<file path="config.mk">
export PLATFORM = asap7
export DESIGN_NAME = uart_rx_os
export DESIGN_NICKNAME = d
export VERILOG_FILES = /design/src/rtl/uart_rx_os.sv
export SDC_FILE = /design/constraint.sdc
export NUM_CORES = 1
export LEC_CHECK = 0
export BUFFER_PORTS_ARGS = -buffer_cell BUFx2_ASAP7_75t_R
export CAP_MARGIN = 20
export CORE_AREA = 1 1 8.3 8.5
export CORNER = BC
export CTS_CLUSTER_SIZE = 14
export DETAILED_ROUTE_END_ITERATION = 16
export DIE_AREA = 0 0 9.3 9.5
export PLACE_DENSITY = 0.81
export SLEW_MARGIN = 15
export SYNTH_ARGS = -nofsm -noshare
export SYNTH_HDL_FRONTEND = slang
export SYNTH_SLANG_ARGS = --single-unit
</file>
<file path="constraint.sdc">
# times in ps, capacitances in fF
create_clock -name clk_i -period 360 [get_ports clk_i]
set_input_delay 18 -clock clk_i [delete_from_list [all_inputs] [get_ports clk_i]]
set_output_delay 18 -clock clk_i [all_outputs]
set_load 1 [all_outputs]
</file>
<file path="src/rtl/uart_rx_os.sv">
// Oversampling 8N1 UART receiver: 2-flop synchronizer, prescaled tick generator,
// 2-of-3 majority vote per bit, valid/ready byte output with framing/overrun pulses.
module uart_rx_os #(
  parameter int DATA_WIDTH = 8,
  parameter int PRESCALE   = 35,
  parameter int OVERSAMPLE = 8
) (
  input  logic                  clk_i,
  input  logic                  rst_ni,
  input  logic                  rx_i,
  output logic [DATA_WIDTH-1:0] m_data_o,
  output logic                  m_valid_o,
  input  logic                  m_ready_i,
  output logic                  frame_err_o,
  output logic                  overrun_o
);

  localparam int PW = (PRESCALE   > 1) ? $clog2(PRESCALE)   : 1;
  localparam int OW = (OVERSAMPLE > 1) ? $clog2(OVERSAMPLE) : 1;
  localparam int IW = (DATA_WIDTH > 1) ? $clog2(DATA_WIDTH) : 1;

  localparam logic [PW-1:0] PRE_LAST = PW'(PRESCALE - 1);
  localparam logic [OW-1:0] T_S0     = OW'(OVERSAMPLE/2 - 1);
  localparam logic [OW-1:0] T_S1     = OW'(OVERSAMPLE/2);
  localparam logic [OW-1:0] T_DEC    = OW'(OVERSAMPLE/2 + 1);
  localparam logic [OW-1:0] T_END    = OW'(OVERSAMPLE - 1);
  localparam logic [IW-1:0] IDX_LAST = IW'(DATA_WIDTH - 1);

  typedef enum logic [2:0] {S_IDLE, S_START, S_DATA, S_STOP, S_BREAK} state_t;

  state_t                state, state_n;
  logic                  rx_meta, rxs;
  logic [PW-1:0]         pre_cnt;
  logic [OW-1:0]         tick_cnt;
  logic [IW-1:0]         bit_idx;
  logic [DATA_WIDTH-1:0] shreg;
  logic                  s0, s1;
  logic                  tick, decide, bit_end, vote, stop_ok, stop_bad;

  // Synchronizer resets to the idle level so reset release never looks like a start bit.
  always_ff @(posedge clk_i or negedge rst_ni) begin
    if (!rst_ni) begin
      rx_meta <= 1'b1;
      rxs     <= 1'b1;
    end else begin
      rx_meta <= rx_i;
      rxs     <= rx_meta;
    end
  end

  assign tick     = (state != S_IDLE) && (pre_cnt == PRE_LAST);
  assign decide   = tick && (tick_cnt == T_DEC);
  assign bit_end  = tick && (tick_cnt == T_END);
  assign vote     = (s0 & s1) | (s0 & rxs) | (s1 & rxs);
  assign stop_ok  = (state == S_STOP) && decide && vote;
  assign stop_bad = (state == S_STOP) && decide && !vote;

  always_ff @(posedge clk_i or negedge rst_ni) begin
    if (!rst_ni) state <= S_IDLE;
    else         state <= state_n;
  end

  always_comb begin
    state_n = state;
    case (state)
      S_IDLE:  if (!rxs) state_n = S_START;
      S_START: begin
        if (decide && vote) state_n = S_IDLE;
        else if (bit_end)   state_n = S_DATA;
      end
      S_DATA:  if (bit_end && (bit_idx == IDX_LAST)) state_n = S_STOP;
      // Leaving mid-stop-bit lets a back-to-back start edge be caught in IDLE.
      S_STOP:  if (decide) state_n = vote ? S_IDLE : S_BREAK;
      S_BREAK: if (rxs) state_n = S_IDLE;
      default: state_n = S_IDLE;
    endcase
  end

  always_ff @(posedge clk_i or negedge rst_ni) begin
    if (!rst_ni) begin
      pre_cnt  <= '0;
      tick_cnt <= '0;
      bit_idx  <= '0;
      shreg    <= '0;
      s0       <= 1'b0;
      s1       <= 1'b0;
    end else begin
      if (state == S_IDLE) begin
        pre_cnt  <= '0;
        tick_cnt <= '0;
        bit_idx  <= '0;
      end else begin
        pre_cnt <= tick ? '0 : pre_cnt + 1'b1;
        if (tick) tick_cnt <= (tick_cnt == T_END) ? '0 : tick_cnt + 1'b1;
        if (state == S_DATA && bit_end) bit_idx <= bit_idx + 1'b1;
      end
      if (tick && tick_cnt == T_S0) s0 <= rxs;
      if (tick && tick_cnt == T_S1) s1 <= rxs;
      if (state == S_DATA && decide) shreg <= {vote, shreg[DATA_WIDTH-1:1]};
    end
  end

  // A finished byte loads if the slot is free or being drained this cycle; otherwise it is dropped.
  always_ff @(posedge clk_i or negedge rst_ni) begin
    if (!rst_ni) begin
      m_data_o    <= '0;
      m_valid_o   <= 1'b0;
      frame_err_o <= 1'b0;
      overrun_o   <= 1'b0;
    end else begin
      frame_err_o <= stop_bad;
      overrun_o   <= stop_ok && m_valid_o && !m_ready_i;
      if (stop_ok && (!m_valid_o || m_ready_i)) begin
        m_data_o  <= shreg;
        m_valid_o <= 1'b1;
      end else if (m_ready_i) begin
        m_valid_o <= 1'b0;
      end
    end
  end

endmodule

</file>
==> run metrics, run 1 <==
worst min path class in -> async; LEAKAGE ~17 nW; total gr overflow 0; violated checks negative hold slack; global-route wire length before repair 772 um; r2r setup slk about 140 ps; layout cell share with drive strength beyond 1 between 20% and 30%; reg2reg start state[2]; peak supply drop roughly 1.7 mV; Detailed Route Iter0 Violations 39; clk slew on worst S/H paths approximately 24 ps; hold_buf cts 6; Worst Tran Pin Value approximately 120 ps; synth unique cells 35; Syn Area/Cell between 0.15 and 0.2 um2; critical path class reg -> reg; Residual DRC 0; Routed WL ~440 um; endpoints failing hold 1; synthesized area 27.88 um2; Critical Path AT 257 ps; critical path capture point type flop; port buffer count 14; r2r endpoint shreg[5]; Starting Density approximately 53%; largest net degree at the start of global routing 39; drt via density ~6; Fmax between 4 and 5 GHz; Routed WL per cell about 1.5 um; Syn-to-layout area delta 18.04%; setup TNS 0 ps; HPWL after DPL 325.4 um; Finished Core Util approximately 62%; post-cts sizing count 0; Slew headroom 62.21%; highest-count cells in the layout ignoring fill and taps 38 x DFFASRHQNx1, 38 x TIEHIx1, 27 x INVx1; Final Skew ~3.4 ps; Post-CTS Repair Setup Buffers 0; Net count, final around 250; Die Wd ~9.3 um; final setup fails 0; ys flop type DFFASRHQNx1; first drt pass iteration count 4; Final Cycle Share 62.48%; post-synthesis register bit count 38; clock tree buffer depth 2; status finished with violations; via count 1772; Final WS setup ~140 ps; PD cells about 6600 nW/um2; pre-CTS setup slack 139.1 ps; Slew Limit Fails 0; Final ANT Viol Nets 0; Max-Cap Viols 0; clk sinks 38; Die Y-Extent 9.500 um; gpl congestion between 0.5 and 0.6; Ys Warns 1; Die ar. roughly 88 um2; Rows 27; nature of the critical path startpoint flop; Max FO, Critical Path 11; core box area between 50 and 60 um2; R2R cell count 5; # IOs 15; ant diodes 0; H-tree depth 2; RSZ-0062 raised after global routing false; total CTS buffers 5; fin crit period ~220 ps; cell count after synthesis around 180; worst skew pair latency roughly 38 ps; CTS root buffer BUFx2; hold_ws -0.3696 ps; post-synthesis sequential area ratio 51.67%; number of global-route vias before repair roughly 1700; Total GRT Usage under 10%; CTS tree built; Crit path required time just under 400 ps; Post-synth ARST share 100.0%
[state kept, by name (all words and copies together), names as in the netlist]
name	cells
bit_idx	3
frame_err_o	1
m_data_o	8
m_valid_o	1
overrun_o	1
pre_cnt	6
rx_meta	1
rxs	1
s0	1
s1	1
shreg	8
state	3
tick_cnt	3
[logic make-up after synthesis]
group / Yosys count / share of synthesized area, %
buffers and inverters: 32 / 5.910
adder cells (fa/ha/maj): 1 / 0.4707
other: 1 / 0.1569
AND/OR/NAND/NOR: 73 / 25.58
AO/OA/AOI/OAI: 33 / 13.91
flip-flops: 38 / 51.67
XOR/XNOR: 4 / 2.301
[synthesized netlist by cell type, types with 2 or more instances]
cell type / count / share of area, %
DFFASRHQNx1: 38 / 52
INVx1: 27 / 4.2
AND2x2: 21 / 6.6
AOI21x1: 18 / 7.5
AND3x1: 13 / 4.1
NAND2x1: 8 / 2.5
OR3x1: 7 / 2.2
AND4x1: 5 / 1.8
OAI21x1: 4 / 1.7
AO21x1: 3 / 0.94
OA21x2: 3 / 1.1
OR4x1: 3 / 1.1
AND5x1: 2 / 0.84
BUFx2: 2 / 0.52
BUFx3: 2 / 0.63
NOR2x1: 2 / 0.63
OR3x2: 2 / 0.73
OR3x4: 2 / 0.94
OR5x1: 2 / 0.84
XNOR2x2: 2 / 1.2
XOR2x2: 2 / 1.2
[power by group]
part	switching [mW]	internal [mW]	leakage (nW)
clock network	0.0494	0.0534	0.641
registers	0.000347	0.105	4.23
logic	0.00769	0.00198	12.1
[final cells by class]
type	instances	area [um2]
well taps	54	1.575
multi-input cells	111	11.78
inverters	27	1.181
repair buffers	20	1.458
clock buffers	8	0.8456
fillers	282	19.84
tie cells	38	1.662
flip-flops and latches	38	14.41
[per-layer routing]
layer / wire, um / global-route usage, % / vias up / share of wire (%)
M7: 0 / 0 / - / 0
M1: - / - / 693 / -
M3: 228 / 13.77 / 93 / 52
M5: 7 / 1.815 / 0 / 1.6
M2: 169 / 15.43 / 979 / 38
M6: 0 / 0 / 0 / 0
M4: 35 / 2.297 / 7 / 7.9
[worst max path at each step]
| stage | startpoint | slack, ps | endpoint | depth (start not counted) |
|---|---|---|---|---|
| after global routing | pre_cnt[0] | 128 | m_data_o[4] | 5 |
| after detailed placement | pre_cnt[0] | 139 | m_data_o[1] | 5 |
| after floorplan | pre_cnt[0] | 162 | m_data_o[0] | 6 |
| after CTS | pre_cnt[0] | 135 | m_data_o[1] | 5 |
| after global placement | pre_cnt[0] | 142 | m_data_o[6] | 5 |
| final | state[2] | 135 | shreg[5] | 5 |
[worst max-delay path, stage by stage (launching register included)]
cell         delay [ps]
DFFASRHQNx1          60
AND2x2               34
NAND2x1              34
AND3x1               28
AND4x1               49
AOI21x1              12
[stage by stage]
step / cells / total power [mW] / hold WS [ps] / area [um2]
floorplan: 219 / 0.1128 / -7.792 / 29.50
global placement: 282 / 0.1169 / 19.06 / 31.62
detailed placement: 282 / 0.1170 / 19.46 / 31.62
CTS: 296 / 0.2194 / 0.8177 / 32.91
global route: 296 / 0.2248 / 1.314 / 32.91
finish: 296 / 0.2178 / -0.3696 / 32.91
Power figures use the tool's default switching activity.
==> inputs of run 2 (changes only) <==
--- a/config.mk
+++ b/config.mk
@@ -5,14 +5,15 @@
 export SDC_FILE = /design/constraint.sdc
 export NUM_CORES = 1
 export LEC_CHECK = 0
+export ABC_AREA = 1
 export BUFFER_PORTS_ARGS = -buffer_cell BUFx2_ASAP7_75t_R
 export CAP_MARGIN = 20
-export CORE_AREA = 1 1 8.3 8.5
+export CORE_AREA = 1 1 8.5 8.7
 export CORNER = BC
 export CTS_CLUSTER_SIZE = 14
 export DETAILED_ROUTE_END_ITERATION = 16
-export DIE_AREA = 0 0 9.3 9.5
-export PLACE_DENSITY = 0.81
+export DIE_AREA = 0 0 9.5 9.7
+export PLACE_DENSITY = 0.83
 export SLEW_MARGIN = 15
 export SYNTH_ARGS = -nofsm -noshare
 export SYNTH_HDL_FRONTEND = slang
==> constraint.sdc (replaced) <==
# times in ps, capacitances in fF
create_clock -name clk_i -period 202 [get_ports clk_i]
set_input_delay 10.1 -clock clk_i [delete_from_list [all_inputs] [get_ports clk_i]]
set_output_delay 10.1 -clock clk_i [all_outputs]
set_load 1 [all_outputs]
==> run 2 against run 1 <==
The flow now finishes without violations. Largest power group is now the clock network. Via count is 2.0% higher. Routed wire length down 6.1%. Worst setup slack lost 130 ps. Largest cell class unchanged. Maximum frequency rose by 15%. First-iteration DRC count down 31%. Clock skew increased by 0.39 ps. Sequential power rose by 61%. Clock power is 93% higher. Power is 76% higher. Non-clock buffer count up 16.
==> run metrics, run 2 <==
Post-synth ARST share 100.0% (unchanged); WL M4 30 um (-14%); largest area contributor in the netlist DFFASRHQNx1; Pint 0.2740 mW (+71%); endpoints failing hold 0 (-1); Max-Cap Viols 0 (unchanged); Finished Layout Cells 333 (+13%); HPWL after DPL 320.2 um (-1.6%); clock tree buffer depth 2 (unchanged); Die Y-Extent 9.700 um (+2.1%); post-synthesis register bit count 38 (unchanged); post-synthesis sequential area ratio 49.65% (-2.0 points); share of the synthesized area in the top cell type 49.65% (-2.0 points); critical path capture point type flop; Die ar. 92.15 um2 (+4.3%); clk sinks 38 (unchanged); Regs by FF count m_data_o: 8 flops, shreg: 8 flops, pre_cnt: 6 flops; synth unique cells 28 (-20%); Starting Density 51.50% (-1.3 points); global-route wire length before repair 725 um (-6.1%); fin crit period 195.1 ps (-29.79 ps); worst skew pair latency 39 ps (about the same); pre-CTS setup slack -2.597 ps (-141.7 ps); Worst Tran Pin Value 122.4 ps (+1.439 ps); crit path cell chain AND2x2 > NAND2x1 > AOI21x1 > BUFx3 > NOR2x1 > AOI21x1 > OAI21x1 > NAND2x1; Net Sw Frac 28.50% (+2.1 points); RSZ-0062 raised after global routing false; drt via density 5.426 (-9.4%); Syn Area/Cell 0.1473 um2 (-3.8%); gpl congestion 0.5213 (-0.70%); worst min path class in -> async; ranking of synthesized cells by area DFFASRHQNx1 50%, OAI21x1 6.8%, NOR2x1 5.7%; CTS tree built; LEAKAGE 19.17 nW (+13%); critical path's top delay family simple AND/OR/NAND/NOR gates; Fmax 5.125 GHz (+15%); Multi-input gate area 12.39 um2 (+5.2%); synthesized area 29.01 um2 (+4.1%); Worst path slowest cell DFFASRHQNx1; ant diodes 0 (unchanged); Max FO, Critical Path 5 (-6); cell count after synthesis 197 (+8.2%); Final Cycle Share 96.60% (+34 points); Slew headroom 61.76% (-0.45 points); clk slew on worst S/H paths 26 ps (+2 ps); Syn-to-layout area delta 23.72%; Final WS setup 6.868 ps (-128.2 ps); Rows 28 (+3.7%); max incr delay on CP 61 ps (about the same); most frequent cells after synthesis 38 x DFFASRHQNx1, 36 x INVx1, 19 x NOR2x1, 18 x AO21x1, 17 x OAI21x1; via count 1807 (+2.0%); PD cells 10680 nW/um2 (+61%); critical path class reg -> reg; Detailed Route Iter0 Violations 27 (-31%); Total GRT Usage 5.990% (-0.85 points); clock share of power 51.8% (+4.6 points); # IOs 15 (unchanged); number of global-route vias before repair 1795 (+8.7%); P_sw 0.1092 mW (+90%); register share of total power 44.0% (-4.4 points); Routed WL per cell 1.243 um (-17%); register area 14.41 um2 (unchanged); Residual DRC 0 (unchanged); port buffer count 14 (unchanged); highest-count cells in the layout ignoring fill and taps 38 x DFFASRHQNx1, 38 x TIEHIx1, 36 x INVx1; Ys Warns 1 (unchanged); Fill cells 310 (+9.9%); core box area 56.34 um2 (+6.8%); setup TNS 0 ps (unchanged); total gr overflow 0 (unchanged); Final Skew 3.826 ps (+0.3908 ps); DR WL M3 221 um (-3.1%); status finished, final reports clean; peak supply drop 3.055 mV (+79%); total CTS buffers 5 (unchanged); Crit path required time 230 ps (-162 ps); M2 wire length 152 um (-10%); Finished Core Util 63.72% (+1.3 points); most numerous cell in the Yosys netlist DFFASRHQNx1; Critical Path AT 224 ps (-33 ps); H-tree depth 2 (unchanged); Net count, final 280 (+14%); Final ANT Viol Nets 0 (unchanged); CTS root buffer BUFx2; nature of the critical path startpoint flop; Routed WL 414 um (-6.1%); ys flop type DFFASRHQNx1; Cells after DPL 314 (+11%); largest net degree at the start of global routing 39 (unchanged); Slew Limit Fails 0 (unchanged); logic gate share of total power 4.2% (-0.2 points); CP Buf/Inv Count 1 (+1); final setup fails 0 (unchanged); Die Wd 9.500 um (+2.2%); layout cell share with drive strength beyond 1 27.08% (-1.0 points); first drt pass iteration count 4 (unchanged)
==> run 2: kinds of logic (layout without fill, tap and decap cells) <==
logic type,after synthesis,after routing,synth area share (%)
adders and majority gates,1,1,0.4523
and+or+nand+nor,69,69,25.33
xor gates and xnor gates,1,1,0.5528
AOI/OAI and AO/OA,45,45,16.38
DFF,38,38,49.65
buffers and inverters,42,85,7.487
other,1,38,0.1508
==> run 2: final timing paths <==
path | from | endpoint | slack, ps | cells past startpoint
worst max-delay path | state[0] | state[0] | 7 | 8
worst min-delay path | rst_ni | overrun_o | 2 | 2
worst max register to register | state[0] | state[0] | 7 | 8
worst min register to register | rx_meta | rxs | 32 | 1
max in group asynchronous | rst_ni | rx_meta | 148 | 2
min in group clk_i | rx_i | rx_meta | 3 | 4
==> run 2: area by class of cell <==
type,instances,area share (%)
sequential,38,40.13
multi-input combinational,116,34.52
timing repair buffer,36,8.327
inverter,41,5.321
tie,38,4.630
tap,56,4.549
clock buffer,7,2.315
clock inverter,1,0.2031
==> run 2: per-layer routing <==
layer	global-route usage (%)	share of wire [%]
M2	12.21	37
M3	12.99	53
M4	2.162	7.2
M5	1.662	2.4
M6	0	0
M7	0	0
==> run 2: stage by stage <==
stage / power, mW / hold WS (ps) / instance area, um2
floorplan: 0.1811 / -15.69 / 30.63
global placement: 0.1878 / 11.17 / 33.99
detailed placement: 0.1880 / 11.27 / 33.99
CTS: 0.3854 / 2.332 / 35.90
global route: 0.3952 / 1.766 / 35.90
finish: 0.3833 / 1.743 / 35.90
==> run 2: power groups by stage <==
stage          Sequential [mW]  Clock (mW)  Combinational, mW
6_report                 0.169       0.199             0.0160
5_1_grt                  0.169       0.209             0.0172
4_1_cts                  0.169       0.201             0.0158
3_5_place_dp             0.174           0             0.0137
3_3_place_gp             0.174           0             0.0135
2_1_floorplan            0.174           0            0.00688
==> run 2: timing repair <==
item,4_1_cts,5_1_grt
resized for setup,0,0
setup buffers,6,0
hold buffers,5,0
setup endpoints to repair,8,0
hold endpoints to repair,39,0
==> inputs of run 3 (changes only) <==
--- a/config.mk
+++ b/config.mk
@@ -8,12 +8,13 @@
 export ABC_AREA = 1
 export BUFFER_PORTS_ARGS = -buffer_cell BUFx2_ASAP7_75t_R
 export CAP_MARGIN = 20
-export CORE_AREA = 1 1 8.5 8.7
+export CORE_AREA = 1 1 12.4 12.6
 export CORNER = BC
+export CTS_CLUSTER_DIAMETER = 50
 export CTS_CLUSTER_SIZE = 14
 export DETAILED_ROUTE_END_ITERATION = 16
-export DIE_AREA = 0 0 9.5 9.7
-export PLACE_DENSITY = 0.83
+export DIE_AREA = 0 0 13.4 13.6
+export PLACE_DENSITY = 0.48
 export SLEW_MARGIN = 15
 export SYNTH_ARGS = -nofsm -noshare
 export SYNTH_HDL_FRONTEND = slang
==> run 3 against run 2 <==
Via count up 1.9%. Combinational power up 19%. Sequential power about the same. First-iteration DRC count down 15%. Sequential share of layout area down 1.2 points. Worst setup slack worse by 0.45 ps. Flip-flop and latch count unchanged. Clock skew down 0.94 ps. Final cell count up 9.9%. Critical endpoint is now m_data_o[4].
==> run metrics, run 3 (synthesis results as in run 2) <==
Max-Cap Viols 0 (unchanged); WHS Endpoint m_valid_o; crit path cell chain NAND2x2 > NOR2x2 > NAND3x2 > NOR2x2 > AND3x4 > NAND2x2 > BUFx12f > NAND2x1 > OAI21x1; via count 1842 (+1.9%); port buffer count 14 (unchanged); Slew headroom 73.96% (+12 points); worst hold start m_ready_i; layout cell share with drive strength beyond 1 28.37% (+1.3 points); Critical Path AT 226 ps (+3 ps); Regs by FF count m_data_o: 8 flops, shreg: 8 flops, pre_cnt: 6 flops; critical path capture point type flop; first drt pass iteration count 2 (-2); nature of the critical path startpoint flop; clk sinks 38 (unchanged); worst skew pair latency 43 ps (+4 ps); Starting Density 22.56% (-29 points); critical path class reg -> reg; Max FO, Critical Path 16 (+11); Routed WL per cell 1.273 um (+2.4%); Die ar. 182.2 um2 (+98%); critical path's top delay family simple AND/OR/NAND/NOR gates; CP Buf/Inv Count 1 (unchanged); Fill cells 598 (+93%); pre-CTS setup slack 6.023 ps (+8.619 ps); largest net degree at the start of global routing 27 (-31%); Finished Layout Cells 366 (+9.9%); Final WS setup 6.423 ps (-0.4454 ps); endpoints failing hold 0 (unchanged); Detailed Route Iter0 Violations 23 (-15%); clock tree buffer depth 2 (unchanged); Residual DRC 0 (unchanged); Net count, final 285 (+1.8%); final setup fails 0 (unchanged); Crit path required time 233 ps (+2 ps); WHS Path Cells 4; Worst Tran Pin Value 83.33 ps (-39.04 ps); HPWL after DPL 353.1 um (+10%); worst min path class in -> reg; PD cells 9837 nW/um2 (-7.9%); H-tree depth 2 (unchanged); Final Cycle Share 96.82% (+0.22 points); reg2reg start pre_cnt[2]; peak supply drop 2.707 mV (-11%); total CTS buffers 5 (unchanged); Cells after DPL 347 (+11%); drt via density 5.033 (-7.3%); Worst path slowest cell DFFASRHQNx1; ant diodes 0 (unchanged); CTS root buffer BUFx4; total gr overflow 0 (unchanged); r2r setup slk 6 ps (about the same); clk slew on worst S/H paths 19 ps (-7 ps); global-route wire length before repair 782 um (+7.9%); RSZ-0062 raised after global routing false; Final Skew 2.886 ps (-0.9396 ps); CTS tree built; LEAKAGE 19.26 nW (+0.47%); Fmax 5.113 GHz (-0.23%); Slew Limit Fails 0 (unchanged); Rows 42 (+50%); core box area 128.6 um2 (+130%); number of global-route vias before repair 1696 (-5.5%); max incr delay on CP 51 ps (-10 ps); Total GRT Usage 3.398% (-2.6 points); Die Wd 13.40 um (+41%); gpl congestion 0.5390 (+3.4%); r2r endpoint m_data_o[4]; fin crit period 195.6 ps (+0.4454 ps); # IOs 15 (unchanged); Syn-to-layout area delta 27.49%; highest-count cells in the layout ignoring fill and taps 38 x DFFASRHQNx1, 38 x TIEHIx1, 36 x INVx1; Die Y-Extent 13.60 um (+40%); status finished, final reports clean; R2R cell count 9 (+1); Routed WL 466 um (+13%); Final ANT Viol Nets 0 (unchanged); hold_ws 1.727 ps (-0.01612 ps)
run 3: layer usage:
layer	vias up	global-route usage [%]	part of all wire (%)	wire length, um
M4	11	1.384	5.4	25
M2	1051	7.973	45	210
M6	0	0	0	0
M1	740	-	-	-
M5	0	0.8162	1.5	7
M7	-	0	0	0
M3	40	6.436	48	223
run 3: worst min-delay path, stage by stage:
cell,delay (ps)
BUFx2,10
BUFx2,11
OR2x4,19
NAND2x1,7
run 3: final cells by class:
class | count | area, um2 | area share, %
clock buffers | 5 | 0.5103 | 1.380
clock inverters | 3 | 0.2479 | 0.6701
inverters | 41 | 1.910 | 5.164
multi-input cells | 116 | 12.39 | 33.50
flip-flops and latches | 38 | 14.41 | 38.94
well taps | 84 | 2.449 | 6.622
tie cells | 38 | 1.662 | 4.493
repair buffers | 41 | 3.412 | 9.223
run 3: worst max path at each step:
stage               start           to  slack [ps]  depth (start not counted)
2_1_floorplan  pre_cnt[0]  m_data_o[3]          -1                          9
4_1_cts        pre_cnt[3]  m_data_o[4]           3                          9
3_5_place_dp   pre_cnt[3]  m_data_o[4]           6                          9
6_report       pre_cnt[2]  m_data_o[4]           6                          9
5_1_grt        pre_cnt[2]  m_data_o[1]         0.1                          9
3_3_place_gp   pre_cnt[3]  m_data_o[4]           8                          9
run 3: repair_timing:
action / CTS / global route
endpoints found under the setup margin: 0 / 6
setup buffers: 0 / 1
hold buffers: 10 / 0
resized for setup: 0 / 1
hold endpoints to repair: 31 / 0
run 3: stage by stage:
stage               TNS (ps)  area [um2]  utilization, %  power [mW]
finish                     0       36.99           28.76      0.3639
global route               0       36.99           28.76      0.3806
CTS                        0       36.79           28.61      0.3680
detailed placement         0       35.30           27.45      0.1889
global placement           0       35.30           27.45      0.1887
floorplan             -2.119       30.63               -      0.1811
run 3: power breakdown:
part | switching [mW] | total, mW | internal, mW
sequential | 0.000455 | 0.169 | 0.168
combinational | 0.0142 | 0.0191 | 0.00485
clock | 0.107 | 0.176 | 0.0689
total | 0.122 | 0.364 | 0.242
